[config.mk]
export PLATFORM = ihp-sg13g2
export DESIGN_NAME = ads1115_scan_sequencer
export DESIGN_NICKNAME = d
export VERILOG_FILES = /design/src/rtl/ads1115_scan_sequencer.sv
export SDC_FILE = /design/constraint.sdc
export NUM_CORES = 1
export LEC_CHECK = 0
export BUFFER_PORTS_ARGS = -buffer_cell sg13g2_buf_4
export CORE_ASPECT_RATIO = 1.2
export CORE_MARGIN = 20
export CORE_UTILIZATION = 44
export DETAILED_ROUTE_END_ITERATION = 10
export PLACE_DENSITY_LB_ADDON = 0.25
export SYNTH_ARGS = -nofsm -noshare
export SYNTH_HDL_FRONTEND = slang
export SYNTH_SLANG_ARGS = --single-unit
[constraint.sdc]
create_clock -name clk -period 6 [get_ports clk]
set_input_delay 0.6 -clock clk [delete_from_list [all_inputs] [get_ports clk]]
set_output_delay 0.6 -clock clk [all_outputs]
set_load 0.01 [all_outputs]
[src/rtl/ads1115_scan_sequencer.sv]
// ADS1115 scan sequencer: drives the i2c_master request port through a periodic
// single-shot scan of NUM_CH single-ended channels and publishes signed results.
module ads1115_scan_sequencer #(
  parameter int unsigned NUM_CH         = 4,
  parameter logic [6:0]  SLAVE_ADDR     = 7'h48,
  parameter logic [2:0]  PGA            = 3'b010,
  parameter logic [2:0]  DR             = 3'b100,
  parameter int unsigned CONV_CYCLES    = 1_000_000,
  parameter int unsigned PERIOD_CYCLES  = 12_500_000,
  parameter int unsigned TIMEOUT_CYCLES = 2_000_000
) (
  input  logic               clk,
  input  logic               reset,
  input  logic               enable_i,
  output logic               i2c_start_o,
  output logic               i2c_rd_nwr_o,
  output logic [6:0]         i2c_slave_addr_o,
  output logic [7:0]         i2c_din_o [3],
  output logic [1:0]         i2c_bytes_num_o,
  input  logic [7:0]         i2c_dout_i [3],
  input  logic               i2c_done_i,
  input  logic               i2c_error_i,
  output logic signed [15:0] ch_data_o [NUM_CH],
  output logic               ch_valid_o,
  output logic [1:0]         ch_idx_o,
  output logic               scan_done_o,
  output logic               busy_o,
  output logic [7:0]         err_count_o
);

  localparam logic [31:0] CONV_LAST    = 32'(CONV_CYCLES - 1);
  localparam logic [31:0] PERIOD_LAST  = 32'(PERIOD_CYCLES - 1);
  localparam logic [31:0] TIMEOUT_LAST = 32'(TIMEOUT_CYCLES - 1);
  localparam logic [1:0]  CH_LAST      = 2'(NUM_CH - 1);

  typedef enum logic [3:0] {
    S_IDLE, S_CFG, S_CFG_W, S_CONV, S_PTR, S_PTR_W, S_RD, S_RD_W, S_STORE, S_PERIOD
  } state_t;

  state_t      state_q;
  logic [1:0]  ch_q;
  logic [31:0] wait_q;
  logic [31:0] period_q;
  logic        fail_q;
  logic [15:0] rd_data_q;

  logic [7:0]  cfg_msb_s;
  logic [7:0]  cfg_lsb_s;
  logic        timed_out_s;
  logic        period_hit_s;
  logic        unused_dout_s;

  // Config word: OS=1, MUX=1xx (AINx vs GND), PGA, single-shot; DR, comparator disabled.
  assign cfg_msb_s        = {1'b1, 1'b1, ch_q, PGA, 1'b1};
  assign cfg_lsb_s        = {DR, 5'b00011};
  assign timed_out_s      = (wait_q == TIMEOUT_LAST);
  assign period_hit_s     = (period_q >= PERIOD_LAST);
  assign i2c_slave_addr_o = SLAVE_ADDR;
  assign busy_o           = (state_q != S_IDLE);
  assign unused_dout_s    = ^i2c_dout_i[2];

  // Scan state machine with all request and result outputs registered.
  always_ff @(posedge clk or posedge reset) begin
    if (reset) begin
      state_q         <= S_IDLE;
      ch_q            <= 2'd0;
      wait_q          <= 32'd0;
      period_q        <= 32'd0;
      fail_q          <= 1'b0;
      rd_data_q       <= 16'h0000;
      i2c_start_o     <= 1'b0;
      i2c_rd_nwr_o    <= 1'b0;
      i2c_din_o[0]    <= 8'h00;
      i2c_din_o[1]    <= 8'h00;
      i2c_din_o[2]    <= 8'h00;
      i2c_bytes_num_o <= 2'd0;
      for (int i = 0; i < NUM_CH; i++) ch_data_o[i] <= 16'sd0;
      ch_valid_o      <= 1'b0;
      ch_idx_o        <= 2'd0;
      scan_done_o     <= 1'b0;
      err_count_o     <= 8'd0;
    end else begin
      i2c_start_o <= 1'b0;
      ch_valid_o  <= 1'b0;
      scan_done_o <= 1'b0;
      if (period_q != 32'hFFFF_FFFF) period_q <= period_q + 32'd1;

      case (state_q)
        S_IDLE: begin
          period_q <= 32'd0;
          ch_q     <= 2'd0;
          if (enable_i) state_q <= S_CFG;
        end
        S_CFG: begin
          i2c_start_o     <= 1'b1;
          i2c_rd_nwr_o    <= 1'b0;
          i2c_bytes_num_o <= 2'd3;
          i2c_din_o[0]    <= 8'h01;
          i2c_din_o[1]    <= cfg_msb_s;
          i2c_din_o[2]    <= cfg_lsb_s;
          ch_idx_o        <= ch_q;
          fail_q          <= 1'b0;
          wait_q          <= 32'd0;
          // Counter reads 1 in the cycle after a scan start so that starts land PERIOD apart.
          if (ch_q == 2'd0) period_q <= 32'd1;
          state_q <= S_CFG_W;
        end
        S_CFG_W: begin
          if (i2c_done_i) begin
            wait_q <= 32'd0;
            if (i2c_error_i) begin
              fail_q  <= 1'b1;
              state_q <= S_STORE;
            end else begin
              state_q <= S_CONV;
            end
          end else if (timed_out_s) begin
            fail_q  <= 1'b1;
            state_q <= S_STORE;
          end else begin
            wait_q <= wait_q + 32'd1;
          end
        end
        S_CONV: begin
          if (wait_q == CONV_LAST) state_q <= S_PTR;
          else wait_q <= wait_q + 32'd1;
        end
        S_PTR: begin
          i2c_start_o     <= 1'b1;
          i2c_rd_nwr_o    <= 1'b0;
          i2c_bytes_num_o <= 2'd1;
          i2c_din_o[0]    <= 8'h00;
          wait_q          <= 32'd0;
          state_q         <= S_PTR_W;
        end
        S_PTR_W: begin
          if (i2c_done_i) begin
            fail_q  <= i2c_error_i;
            state_q <= i2c_error_i ? S_STORE : S_RD;
          end else if (timed_out_s) begin
            fail_q  <= 1'b1;
            state_q <= S_STORE;
          end else begin
            wait_q <= wait_q + 32'd1;
          end
        end
        S_RD: begin
          i2c_start_o     <= 1'b1;
          i2c_rd_nwr_o    <= 1'b1;
          i2c_bytes_num_o <= 2'd2;
          wait_q          <= 32'd0;
          state_q         <= S_RD_W;
        end
        S_RD_W: begin
          if (i2c_done_i) begin
            fail_q    <= i2c_error_i;
            rd_data_q <= {i2c_dout_i[0], i2c_dout_i[1]};
            state_q   <= S_STORE;
          end else if (timed_out_s) begin
            fail_q  <= 1'b1;
            state_q <= S_STORE;
          end else begin
            wait_q <= wait_q + 32'd1;
          end
        end
        S_STORE: begin
          if (fail_q) begin
            if (err_count_o != 8'hFF) err_count_o <= err_count_o + 8'd1;
          end else begin
            ch_data_o[ch_q] <= rd_data_q;
            ch_valid_o      <= 1'b1;
          end
          if (ch_q != CH_LAST) begin
            ch_q    <= ch_q + 2'd1;
            state_q <= enable_i ? S_CFG : S_IDLE;
          end else begin
            ch_q        <= 2'd0;
            scan_done_o <= 1'b1;
            if (!enable_i) state_q <= S_IDLE;
            else if (period_hit_s) state_q <= S_CFG;
            else state_q <= S_PERIOD;
          end
        end
        S_PERIOD: begin
          if (!enable_i) state_q <= S_IDLE;
          else if (period_hit_s) state_q <= S_CFG;
          else state_q <= S_PERIOD;
        end
        default: state_q <= S_IDLE;
      endcase
    end
  end

endmodule
; Word-level counts from Yosys, hierarchy flattened
; Cells that the tools add are included.
[classes]
n_reduce_logical = 19
n_mux = 39
addsub = 4
eq_ne = 19
magnitude_cmp = 3
bitwise = 2
[op_table]
columns = op, n
row1 = 32-bit two-way mux, 6
row2 = 32-bit case mux with 4 select lines, 1
row3 = 32-bit by 1-bit adder with 32-bit output (second input constant), 2
row4 = 64-bit bitwise mux, 1
row5 = 32-bit case mux with 2 select lines, 1
row6 = 4-bit two-way mux, 11
row7 = 4-bit case mux with 10 select lines, 1
row8 = 16-bit demux with 2-bit select, 1
row9 = 32-bit by 20-bit equality test with 1-bit output (second input constant), 1
row10 = 32-bit by 21-bit equality test with 1-bit output (second input constant), 1
row11 = 32-bit by 24-bit >= comparator with 1-bit output (second input constant), 1
row12 = 32-bit != test (second input constant), 1
row13 = 4-bit by 3-bit equality test with 1-bit output (second input constant), 4
row14 = 16-bit two-way mux, 1
row15 = 8-bit case mux with 2 select lines, 1
row16 = 1-bit two-way mux, 10
row17 = 2-bit != test (second input constant), 5
row18 = 8-bit by 1-bit adder with 8-bit output (second input constant), 1
row19 = 4-bit by 2-bit equality test with 1-bit output (second input constant), 2
row20 = 4-bit equality test (second input constant), 2
row21 = 8-bit != test (second input constant), 1
row22 = 2-bit AND reduction, 4
row23 = 4-bit nonzero test, 2
row24 = 2-bit case mux with 3 select lines, 1
row25 = other kinds (19), 24
[totals]
out_inout_bits = 112
register_bits = 181

; Logic depth before layout (Yosys ltp)
; Gate-level depths: netlist (run 1).
[logic_depth]
depth_word = 6
ltp_mapped = 9
ltp_nobuf = 6

; Worst setup path after synthesis (run 1)
; OpenSTA, ideal clock, no wires.
[synth_path]
path_type = input to register
from = input i2c_done_i
to = register rd_data_q[0]
required_ns = 5.878
stages = 6
arrival_ns = 1.447
setup_slack_ns = 4.431
cell_sequence = buf_1 -> nand2_1 -> nor2_1 -> buf_1 -> buf_1 -> mux2_1
[synth_between]
elab_chain_len = 1
[synth_lines]
columns = element, line
row1 = from (decl), 21  ; input logic i2c_done_i,
row2 = 2-bit AND reduction (no source line), --
row3 = to (signal assigned), 157  ; rd_data_q <= {i2c_dout_i[0], i2c_dout_i[1]};
row4 = to (decl), 45  ; logic [15:0] rd_data_q;
; Every way passes these cells.
; A chain may end at the register's enable or synchronous reset.

; Worst setup path in the final report (run 1)
[layout_path]
from = register state_q[2]
to = register ch_data_o[22] (netlist name)
[layout_between]
elab_chain_len = 2
[layout_lines]
columns = element, line
row1 = from (decl), 40  ; state_t state_q;
row2 = from (signal assigned), 139  ; state_q <= i2c_error_i ? S_STORE : S_RD;
row3 = from (signal assigned), 175  ; state_q <= enable_i ? S_CFG : S_IDLE;
row4 = 4-bit equality test, 88  ; case (state_q)
row5 = 2-bit AND reduction (no source line), --
row6 = "to (signal, indexed assignment)", 170  ; ch_data_o[ch_q] <= rd_data_q;
row7 = to (decl), 23  ; output logic signed [15:0] ch_data_o [NUM_CH],
; Every way passes these cells.

==> flow_summary.toml, run 1 <==
[final_layout]
diodes = 0
final_cell_mix = "dfrbpq_1 (169), buf_4 (111), mux2_1 (82)"
syn2layout_area_growth_pct = 20.0
final_area_um2 = 18000
final_common_cell = "dfrbpq_1"
fin_nets = 991
drive_above_1_share = 0.170

[yosys]
yosys.area_share.simple = 0.165
yosysTopAreaCell = "dfrbpq_1"
synth_compound_gate_area_share = 0.0972
synth_cell_types = 35
syn_inst = 799
yosysWarnings = 1
yosysTopAreaCellShare = 0.552
avgSynthCellArea_um2 = 18.8
dominantRegCellSynth = "dfrbpq_1"
synth_comb_area_leader = "simple AND/OR/NAND/NOR gates"
syn-cell-area_um2 = 15000
ys_top_cells_by_area = "dfrbpq_1 (55%), mux2_1 (9.9%), a21oi_1 (3.8%), o21ai_1 (3.8%), buf_1 (3.0%)"
synth_xor_area_frac = 0.0242
ys_seq_elements = 169
synthMuxAreaShare = 0.0993
ys_seq_area_frac = 0.552

[clocking]
holdBufCountCts = 0
cts-buffers-inserted = 49
cts_tree = "built"
cts_resized = 0
cts.path.max_buffers = 3
htreeDepth = 5
clk_pin_slew_ps = 30
cts-root-buf = "buf_8"
clock_sinks = 169
clk_latency_ps = 380
cts_setup_buffers = 0

[timing]
rsz0062_at_grt = "false"
fin_crit_ps = 2170
period_share = 0.362
setup_viol = 0
fin_setup_tns_ps = 0
drv_fanout = 1
max-slew-margin-rel = 0.769
max_freq_mhz = 460
hold_violations = 0
skew_ps = 24.6
slew_violations = 0
worstMarginPinSlew_ps = 579

[critical_path]
reg2reg_slack_ps = 3830
slowest_delay_ps = 470
critical_path_class = "flip-flop to flip-flop"
crit_path_start_kind = "flip-flop"
path_common_cell = "buf_1"
endpoint_kind = "flip-flop"
crit_slowest_cell = "nor3_1"
cp.required_ps = 6240
worstPathMaxFanout = 8
arrival_ps = 2420
crit_path_cell_trace = "nor2_1 > nand2_1 > or2_1 > nor3_1 > buf_1 > buf_1 > mux2_1"

[floorplanning]
dieArea_um2 = 50500
die_x_um = 208
io_pins = 141
dieHeight_um = 242
num_rows = 52
initial_core_util = 0.454
coreArea_um2 = 33000
tapCellCount = 0

[route]
via_count = 6136
vias_per_cell = 6.33
wl_per_cell_um = 28.6
first_pass_iters = 4
drc_errors = 0
drt-total-wl_mm = 27.7
ant_nets = 0
first_iter_violations = 309

[placed_design]
io_buffers = 111
gp_congestion = 0.486
placed_area_um2 = 16400
dpl.hpwl_mm = 20.7

[global_route]
grt_max_degree = 17
grt_pass1_wl_mm = 43.4
grt_overflow = 0
grt_pass1_vias = 6333
grt_use_total = 0.0736
antenna_found_initial = 0

[power_and_ir_drop]
p_per_area_nw_per_um2 = 209
p_leak_nw = 1080
peakVddDrop_uv = 2380

[worst_hold_path]
min_path_type = "flip-flop to flip-flop"

[outcome]
violations = "max-fanout violations"
status = "finished, violations left"

[flow_run]
max_cap_viol_count = 0
through the flow:
| step | total power, mW | instances | util | worst slack, ps | hold WS [ps] |
|---|---|---|---|---|---|
| after floorplan | 2.38 | 818 | - | 2320 | 268 |
| after global placement | 2.60 | 911 | 0.498 | 3700 | 284 |
| after detailed placement | 2.61 | 911 | 0.498 | 3650 | 286 |
| after CTS | 3.78 | 969 | 0.545 | 3850 | 294 |
| after global routing | 3.92 | 969 | 0.545 | 3590 | 288 |
| final | 3.76 | 969 | 0.545 | 3830 | 292 |
worst paths after layout:
check	from	end	cells past startpoint
hold reg to reg	i2c_bytes_num_o[0]	i2c_bytes_num_o[0]	2
setup reg to reg	state_q[2]	ch_data_o[22]	7
min in group asynchronous	reset	err_count_o[3]	2
max in group asynchronous	reset	wait_q[27]	8
hold / removal	i2c_bytes_num_o[0]	i2c_bytes_num_o[0]	2
setup / recovery	state_q[2]	ch_data_o[22]	7
worst max-delay path, delay by kind of cell (launching register included):
kind / cells / cell delay (ps)
and+or+nand+nor: 4 / 1040
buffers and inverters: 2 / 580
DFF: 1 / 210
muxes: 1 / 210
synth_stat cells, types with 5 or more instances:
library cell and number:
nand3_1 36, or2_1 5, nor4_1 15, nor3_1 16, nor2_1 35, nand2_1 42
a21o_1 15, a22oi_1 6, mux2_1 82, xnor2_1 14, nand2b_1 20, dfrbpq_1 169
buf_2 15, and2_1 27, buf_8 6, o21ai_1 63, buf_4 6, xor2_1 11
and4_1 11, nand4_1 20, nor2b_1 12, inv_1 19, a21oi_1 63, and3_1 9
buf_1 61
cell type report:
cell class                 count  area [um2]
sequential                   169        8280
inverter                      19         103
clock inverter                 9        49.0
tie                           21         152
multi-input combinational    521        5790
timing repair buffer         181        2120
clock buffer                  49        1500
fill                        1714       15000
state kept, by name (all words and copies together), names as in the netlist, 2 cells and up:
signal,cells
ch_data_o,64
period_q,32
wait_q,32
rd_data_q,16
err_count_o,8
state_q,4
i2c_din_o,3
ch_q,2
i2c_bytes_num_o,2
logic make-up after synthesis:
family,after synthesis
multiplexers,82
XOR/XNOR,25
AND/OR/NAND/NOR,263
AO/OA/AOI/OAI,151
flip-flops,169
other,2
buffers and inverters,107
routing by layer:
metal   up-vias  wire (um)  GRT usage
Metal1     3222          -          -
Metal5        -         16          0
Metal4        2        646          0
Metal2     2807      14300      0.183
Metal3      105      12700      0.118
power by group:
part | switching (mW) | internal [mW] | total [mW]
clock | 0.366 | 0.795 | 1.16
combinational | 0.396 | 0.310 | 0.706
sequential | 0.103 | 1.79 | 1.89
(Power assumes the default switching activity.)
==> inputs of run 2 (changes only) <==
==> constraint.sdc (replaced) <==
create_clock -name clk -period 2.2 [get_ports clk]
set_input_delay 0.22 -clock clk [delete_from_list [all_inputs] [get_ports clk]]
set_output_delay 0.22 -clock clk [all_outputs]
set_load 0.01 [all_outputs]
==> flow_summary.toml, run 2 (synthesis gave the netlist of run 1 again) <==
[outcome]
status = "finished, violations left"
violations = "max-fanout violations"

[clocking]
cts_resized = 0
cts_setup_buffers = 0
holdBufCountCts = 0
cts-buffers-inserted = 49
htreeDepth = 5
cts_tree = "built"
clock_sinks = 169
cts-root-buf = "buf_8"
clk_pin_slew_ps = 30
cts.path.max_buffers = 3
clk_latency_ps = 370

[critical_path]
path_common_cell = "buf_1"
cp.required_ps = 2450
worst-path-stages = 8
endpoint = "wait_q[2]"
r2r_end = "wait_q[2]"
arrival_ps = 2040
worstPathMaxFanout = 8
critical_path_class = "flip-flop to flip-flop"
reg2reg_slack_ps = 400
path_delay_family = "simple AND/OR/NAND/NOR gates"
slowest_delay_ps = 330
crit_slowest_cell = "nor4_1"
crit_path_cell_trace = "nor4_1 > nand3_1 > nor4_2 > a21o_1 > buf_1 > buf_1 > o21ai_1 > nor2b_1"
setup.worst_path.start = "wait_q[26]"
reg2reg_depth = 8
endpoint_kind = "flip-flop"
crit_path_start_kind = "flip-flop"
path_buf_inv = 2
reg2reg_from = "wait_q[26]"

[route]
via_count = 6073
drt-total-wl_mm = 27.8
ant_nets = 0
drc_errors = 0
first_pass_iters = 4
vias_per_cell = 6.25
wl_per_cell_um = 28.6
first_iter_violations = 257

[floorplanning]
num_rows = 52
die_x_um = 208
coreArea_um2 = 33000
io_pins = 141
tapCellCount = 0
dieHeight_um = 242
initial_core_util = 0.454
dieArea_um2 = 50500

[timing]
max_freq_mhz = 556
fin_crit_ps = 1800
drv_fanout = 1
setup_viol = 0
fin_setup_tns_ps = 0
hold_violations = 0
rsz0062_at_grt = "false"
setup_slack_ps = 402
period_share = 0.817
skew_ps = 8.51
worstMarginPinSlew_ps = 516
max-slew-margin-rel = 0.794
slew_violations = 0

[final_layout]
largestRegisters = "ch_data_o: 64 flops, period_q: 32 flops, wait_q: 32 flops"
regMostFlops = "ch_data_o"
diodes = 0
largest_reg_flops = 64
syn2layout_area_growth_pct = 20.2
fin_nets = 994
final_cell_mix = "dfrbpq_1 (169), buf_4 (111), mux2_1 (82)"
drive_above_1_share = 0.175
final_common_cell = "dfrbpq_1"

[global_route]
grt_pass1_vias = 6290
grt_max_degree = 17
grt_pass1_wl_mm = 42.8
grt_use_total = 0.0727
grt_overflow = 0
antenna_found_initial = 0

[flow_run]
max_cap_viol_count = 0

[placed_design]
place_ws_ps = 375
io_buffers = 111
dpl.hpwl_mm = 20.9
gp_congestion = 0.485

[worst_hold_path]
min_path_type = "primary input to flip-flop"

[power_and_ir_drop]
peakVddDrop_uv = 15600
p_per_area_nw_per_um2 = 570
p_leak_nw = 1080
==> run 2: cell count changes in the layout (fill, tap and decap cells not counted), sizes merged <==
cell / change
buf: +3
==> run 2: per-stage QoR <==
step	hold slack (ps)	util	power, mW	area [um2]	cells
after floorplan	268	-	6.46	15100	818
after global placement	285	0.499	7.11	16500	914
after detailed placement	288	0.499	7.13	16500	914
after CTS	27.3	0.546	10.3	18000	972
after global routing	15.6	0.546	10.7	18000	972
final	47.9	0.546	10.3	18000	972
==> run 2: power breakdown <==
group          internal [mW]  switching, mW
Clock                   2.17           1.02
Combinational          0.853           1.07
Sequential              4.88          0.285
Total                   7.90           2.37
==> run 2: layer usage <==
metal	track usage	wire (um)
Metal4	0.000262	458
Metal5	0	0
Metal3	0.120	13100
Metal2	0.176	14200
==> run 2: how the worst min path moves through the flow <==
stage	from	end	depth (start not counted)
after floorplan	wait_q[6]	wait_q[6]	2
after global placement	wait_q[5]	wait_q[5]	2
after detailed placement	err_count_o[4]	err_count_o[4]	1
after CTS	i2c_dout_i[14]	rd_data_q[6]	2
after global routing	i2c_dout_i[23]	rd_data_q[15]	2
final	enable_i	state_q[0]	3
==> run 2: cell type report <==
| cell class | instances | area (um2) |
|---|---|---|
| Sequential cell | 169 | 8280 |
| Tie cell | 21 | 152 |
| Inverter | 19 | 105 |
| Multi-Input combinational cell | 521 | 5790 |
| Clock buffer | 49 | 1500 |
| Fill cell | 1699 | 15000 |
| Timing Repair Buffer | 184 | 2150 |
| Clock inverter | 9 | 49.0 |
==> run 2: tightest hold or removal path: cells and delay by family <==
family	cells	cell delay, ps
buffers and inverters	1	60
AND/OR/NAND/NOR	1	60
AO/OA/AOI/OAI	1	30
==> inputs of run 3 (changes only) <==
--- a/config.mk
+++ b/config.mk
@@ -5,6 +5,7 @@
 export SDC_FILE = /design/constraint.sdc
 export NUM_CORES = 1
 export LEC_CHECK = 0
+export ABC_AREA = 1
 export BUFFER_PORTS_ARGS = -buffer_cell sg13g2_buf_4
 export CORE_ASPECT_RATIO = 1.2
 export CORE_MARGIN = 20
==> constraint.sdc (replaced) <==
create_clock -name clk -period 1.7 [get_ports clk]
set_input_delay 0.17 -clock clk [delete_from_list [all_inputs] [get_ports clk]]
set_output_delay 0.17 -clock clk [all_outputs]
set_load 0.01 [all_outputs]
==> flow_summary.toml, run 3 <==
[placed_design]
io_buffers = 111
dp_cells = 1088
dpl.hpwl_mm = 21.0
gp_congestion = 0.550

[critical_path]
cp.required_ps = 1950
path_common_cell = "nand2_2"
reg2reg_slack_ps = -490
crit_slowest_cell = "dfrbpq_2"
path_delay_family = "simple AND/OR/NAND/NOR gates"
crit_path_cell_trace = "nand3_1 > nor2_2 > nand2_2 > nor2_2 > nand2_2 > nor2_2 > nand2_2 > nor2_2 > nand2_2 > nor2_2 > nand2_2 > nor2_2 > nand2_2 > nor2_2 > nand2_2 > nor3_2 > nand2_2 > nor2_2 > nand2_2 > buf_8 > buf_16 > buf_1 > a21oi_2"
crit_path_start_kind = "flip-flop"
endpoint_kind = "flip-flop"
slowest_delay_ps = 190
critical_path_class = "flip-flop to flip-flop"
reg2reg_depth = 23
r2r_end = "period_q[13]"
worstPathMaxFanout = 8
path_buf_inv = 3
arrival_ps = 2440
reg2reg_from = "period_q[1]"

[power_and_ir_drop]
p_leak_nw = 915
p_per_area_nw_per_um2 = 683
peakVddDrop_uv = 18700
power_mw = 13.3

[final_layout]
fin_nets = 1264
largest_reg_flops = 64
final_common_cell = "buf_1"
n_fill_cell = 1546
finalNonFillerCells = 1242
syn2layout_area_growth_pct = 36.9
regMostFlops = "ch_data_o"
final_cell_mix = "buf_1 (171), dfrbpq_1 (165), nand2_1 (121)"
largestRegisters = "ch_data_o: 64 flops, period_q: 32 flops, wait_q: 32 flops"
final_util = 0.619
diodes = 0
drive_above_1_share = 0.237

[timing]
fin_setup_tns_ps = -15130
drv_fanout = 1
period_share = 1.29
worstMarginPinSlew_ps = 349
whs_ps = 108
skew_ps = 22.1
max-slew-margin-rel = 0.861
setup_slack_ps = -487
slew_violations = 0
fin_crit_ps = 2190
setup_viol = 43
rsz0062_at_grt = "true"
max_freq_mhz = 457
hold_violations = 0

[route]
first_pass_iters = 5
drt-total-wl_mm = 29.8
wl_per_cell_um = 24.0
vias_per_cell = 5.69
ant_nets = 0
drc_errors = 0
via_count = 7067
first_iter_violations = 346

[clocking]
cts-root-buf = "buf_8"
cts_tree = "built"
cts-buffers-inserted = 49
cts.path.max_buffers = 3
htreeDepth = 5
clk_latency_ps = 380
clock_sinks = 169
clk_pin_slew_ps = 30

[yosys]
syn_inst = 888
ys_seq_elements = 169
dominantRegCellSynth = "dfrbpq_1"
avgSynthCellArea_um2 = 16.1
yosys-top-cells-count = "dfrbpq_1 (169), nand2_1 (132), inv_1 (117)"
yosysTopAreaCell = "dfrbpq_1"
syn-cell-area_um2 = 14300
synthMostInstantiatedCell = "dfrbpq_1"
yosysWarnings = 1
ys_seq_area_frac = 0.581
ys_top_cells_by_area = "dfrbpq_1 (58%), o21ai_1 (6.9%), nand2_1 (6.7%), a21oi_1 (4.8%), inv_1 (4.5%)"
yosysTopAreaCellShare = 0.581
synth_cell_types = 30

[worst_hold_path]
min_path_type = "primary input to flip-flop"
hold_path.startpoint = "enable_i"
min_path_cells = 3
hold-path-endpoint = "state_q[0]"

[floorplanning]
die_x_um = 204
num_rows = 51
initial_core_util = 0.452
tapCellCount = 0
coreArea_um2 = 31600
dieArea_um2 = 48500
dieHeight_um = 237
io_pins = 141

[global_route]
antenna_found_initial = 0
grt_pass1_vias = 6911
grt_use_total = 0.0811
grt_pass1_wl_mm = 45.7
grt_max_degree = 17
grt_overflow = 0

[flow_run]
max_cap_viol_count = 0

[outcome]
status = "finished, violations left"
violations = "max-fanout violations, negative setup slack"
-- run 3: stage by stage --
stage / worst slack, ps / instance area [um2]
finish: -487 / 19500
global route: -655 / 19500
CTS: -245 / 19100
detailed placement: -260 / 16600
global placement: -187 / 16600
floorplan: -404 / 14400
-- run 3: repair_timing --
item                                    4_1_cts  5_1_grt
gates resized for setup                      20       70
endpoints found under the setup margin       40       73
setup buffers                                74       40
pin swaps                                     8       26
hold buffers                                 16        0
endpoints found under the hold margin        16        0
-- run 3: how the worst max path moves through the flow --
| stage | start | slack (ps) | to | cells after the start |
|---|---|---|---|---|
| 3_5_place_dp | period_q[2] | -260 | period_q[14] | 21 |
| 5_1_grt | period_q[1] | -660 | period_q[14] | 22 |
| 2_1_floorplan | period_q[1] | -400 | period_q[0] | 22 |
| 4_1_cts | period_q[0] | -250 | period_q[16] | 21 |
| 3_3_place_gp | period_q[2] | -190 | period_q[8] | 21 |
| 6_report | period_q[1] | -490 | period_q[13] | 23 |
-- run 3: layout make-up --
cell class | instances | area, um2 | area share
multi-input combinational | 537 | 5100 | 0.261
inverter | 119 | 680 | 0.0349
clock inverter | 9 | 49.0 | 0.00251
sequential | 169 | 8290 | 0.425
tie | 21 | 152 | 0.00781
clock buffer | 49 | 1500 | 0.0771
timing repair buffer | 338 | 3740 | 0.192
-- run 3: where the power goes --
part / switching (mW) / internal (mW) / total, mW
logic: 1.50 / 1.11 / 2.61
clock network: 1.29 / 2.81 / 4.10
registers: 0.257 / 6.36 / 6.62
-- run 3: routing by layer --
layer | vias to the layer above | wire length (um) | track usage | share of wire
Metal1 | 3692 | - | - | -
Metal2 | 3208 | 16400 | 0.216 | 0.55
Metal3 | 165 | 12500 | 0.120 | 0.42
Metal4 | 2 | 827 | 0.000556 | 0.028
Metal5 | - | 16 | 0 | 0.00054
-- run 3: kinds of logic after synthesis --
group / Yosys count / synth area share
other cells: 2 / 0.00102
buf+inv: 180 / 0.0796
flops: 169 / 0.581
xor+xnor: 26 / 0.0265
compound gates: 196 / 0.127
simple gates: 315 / 0.185
-- run 3: worst min-delay path, cell delays in order --
cell and delay (ps):
buf_4 70, nor2_1 100, o21ai_1 90
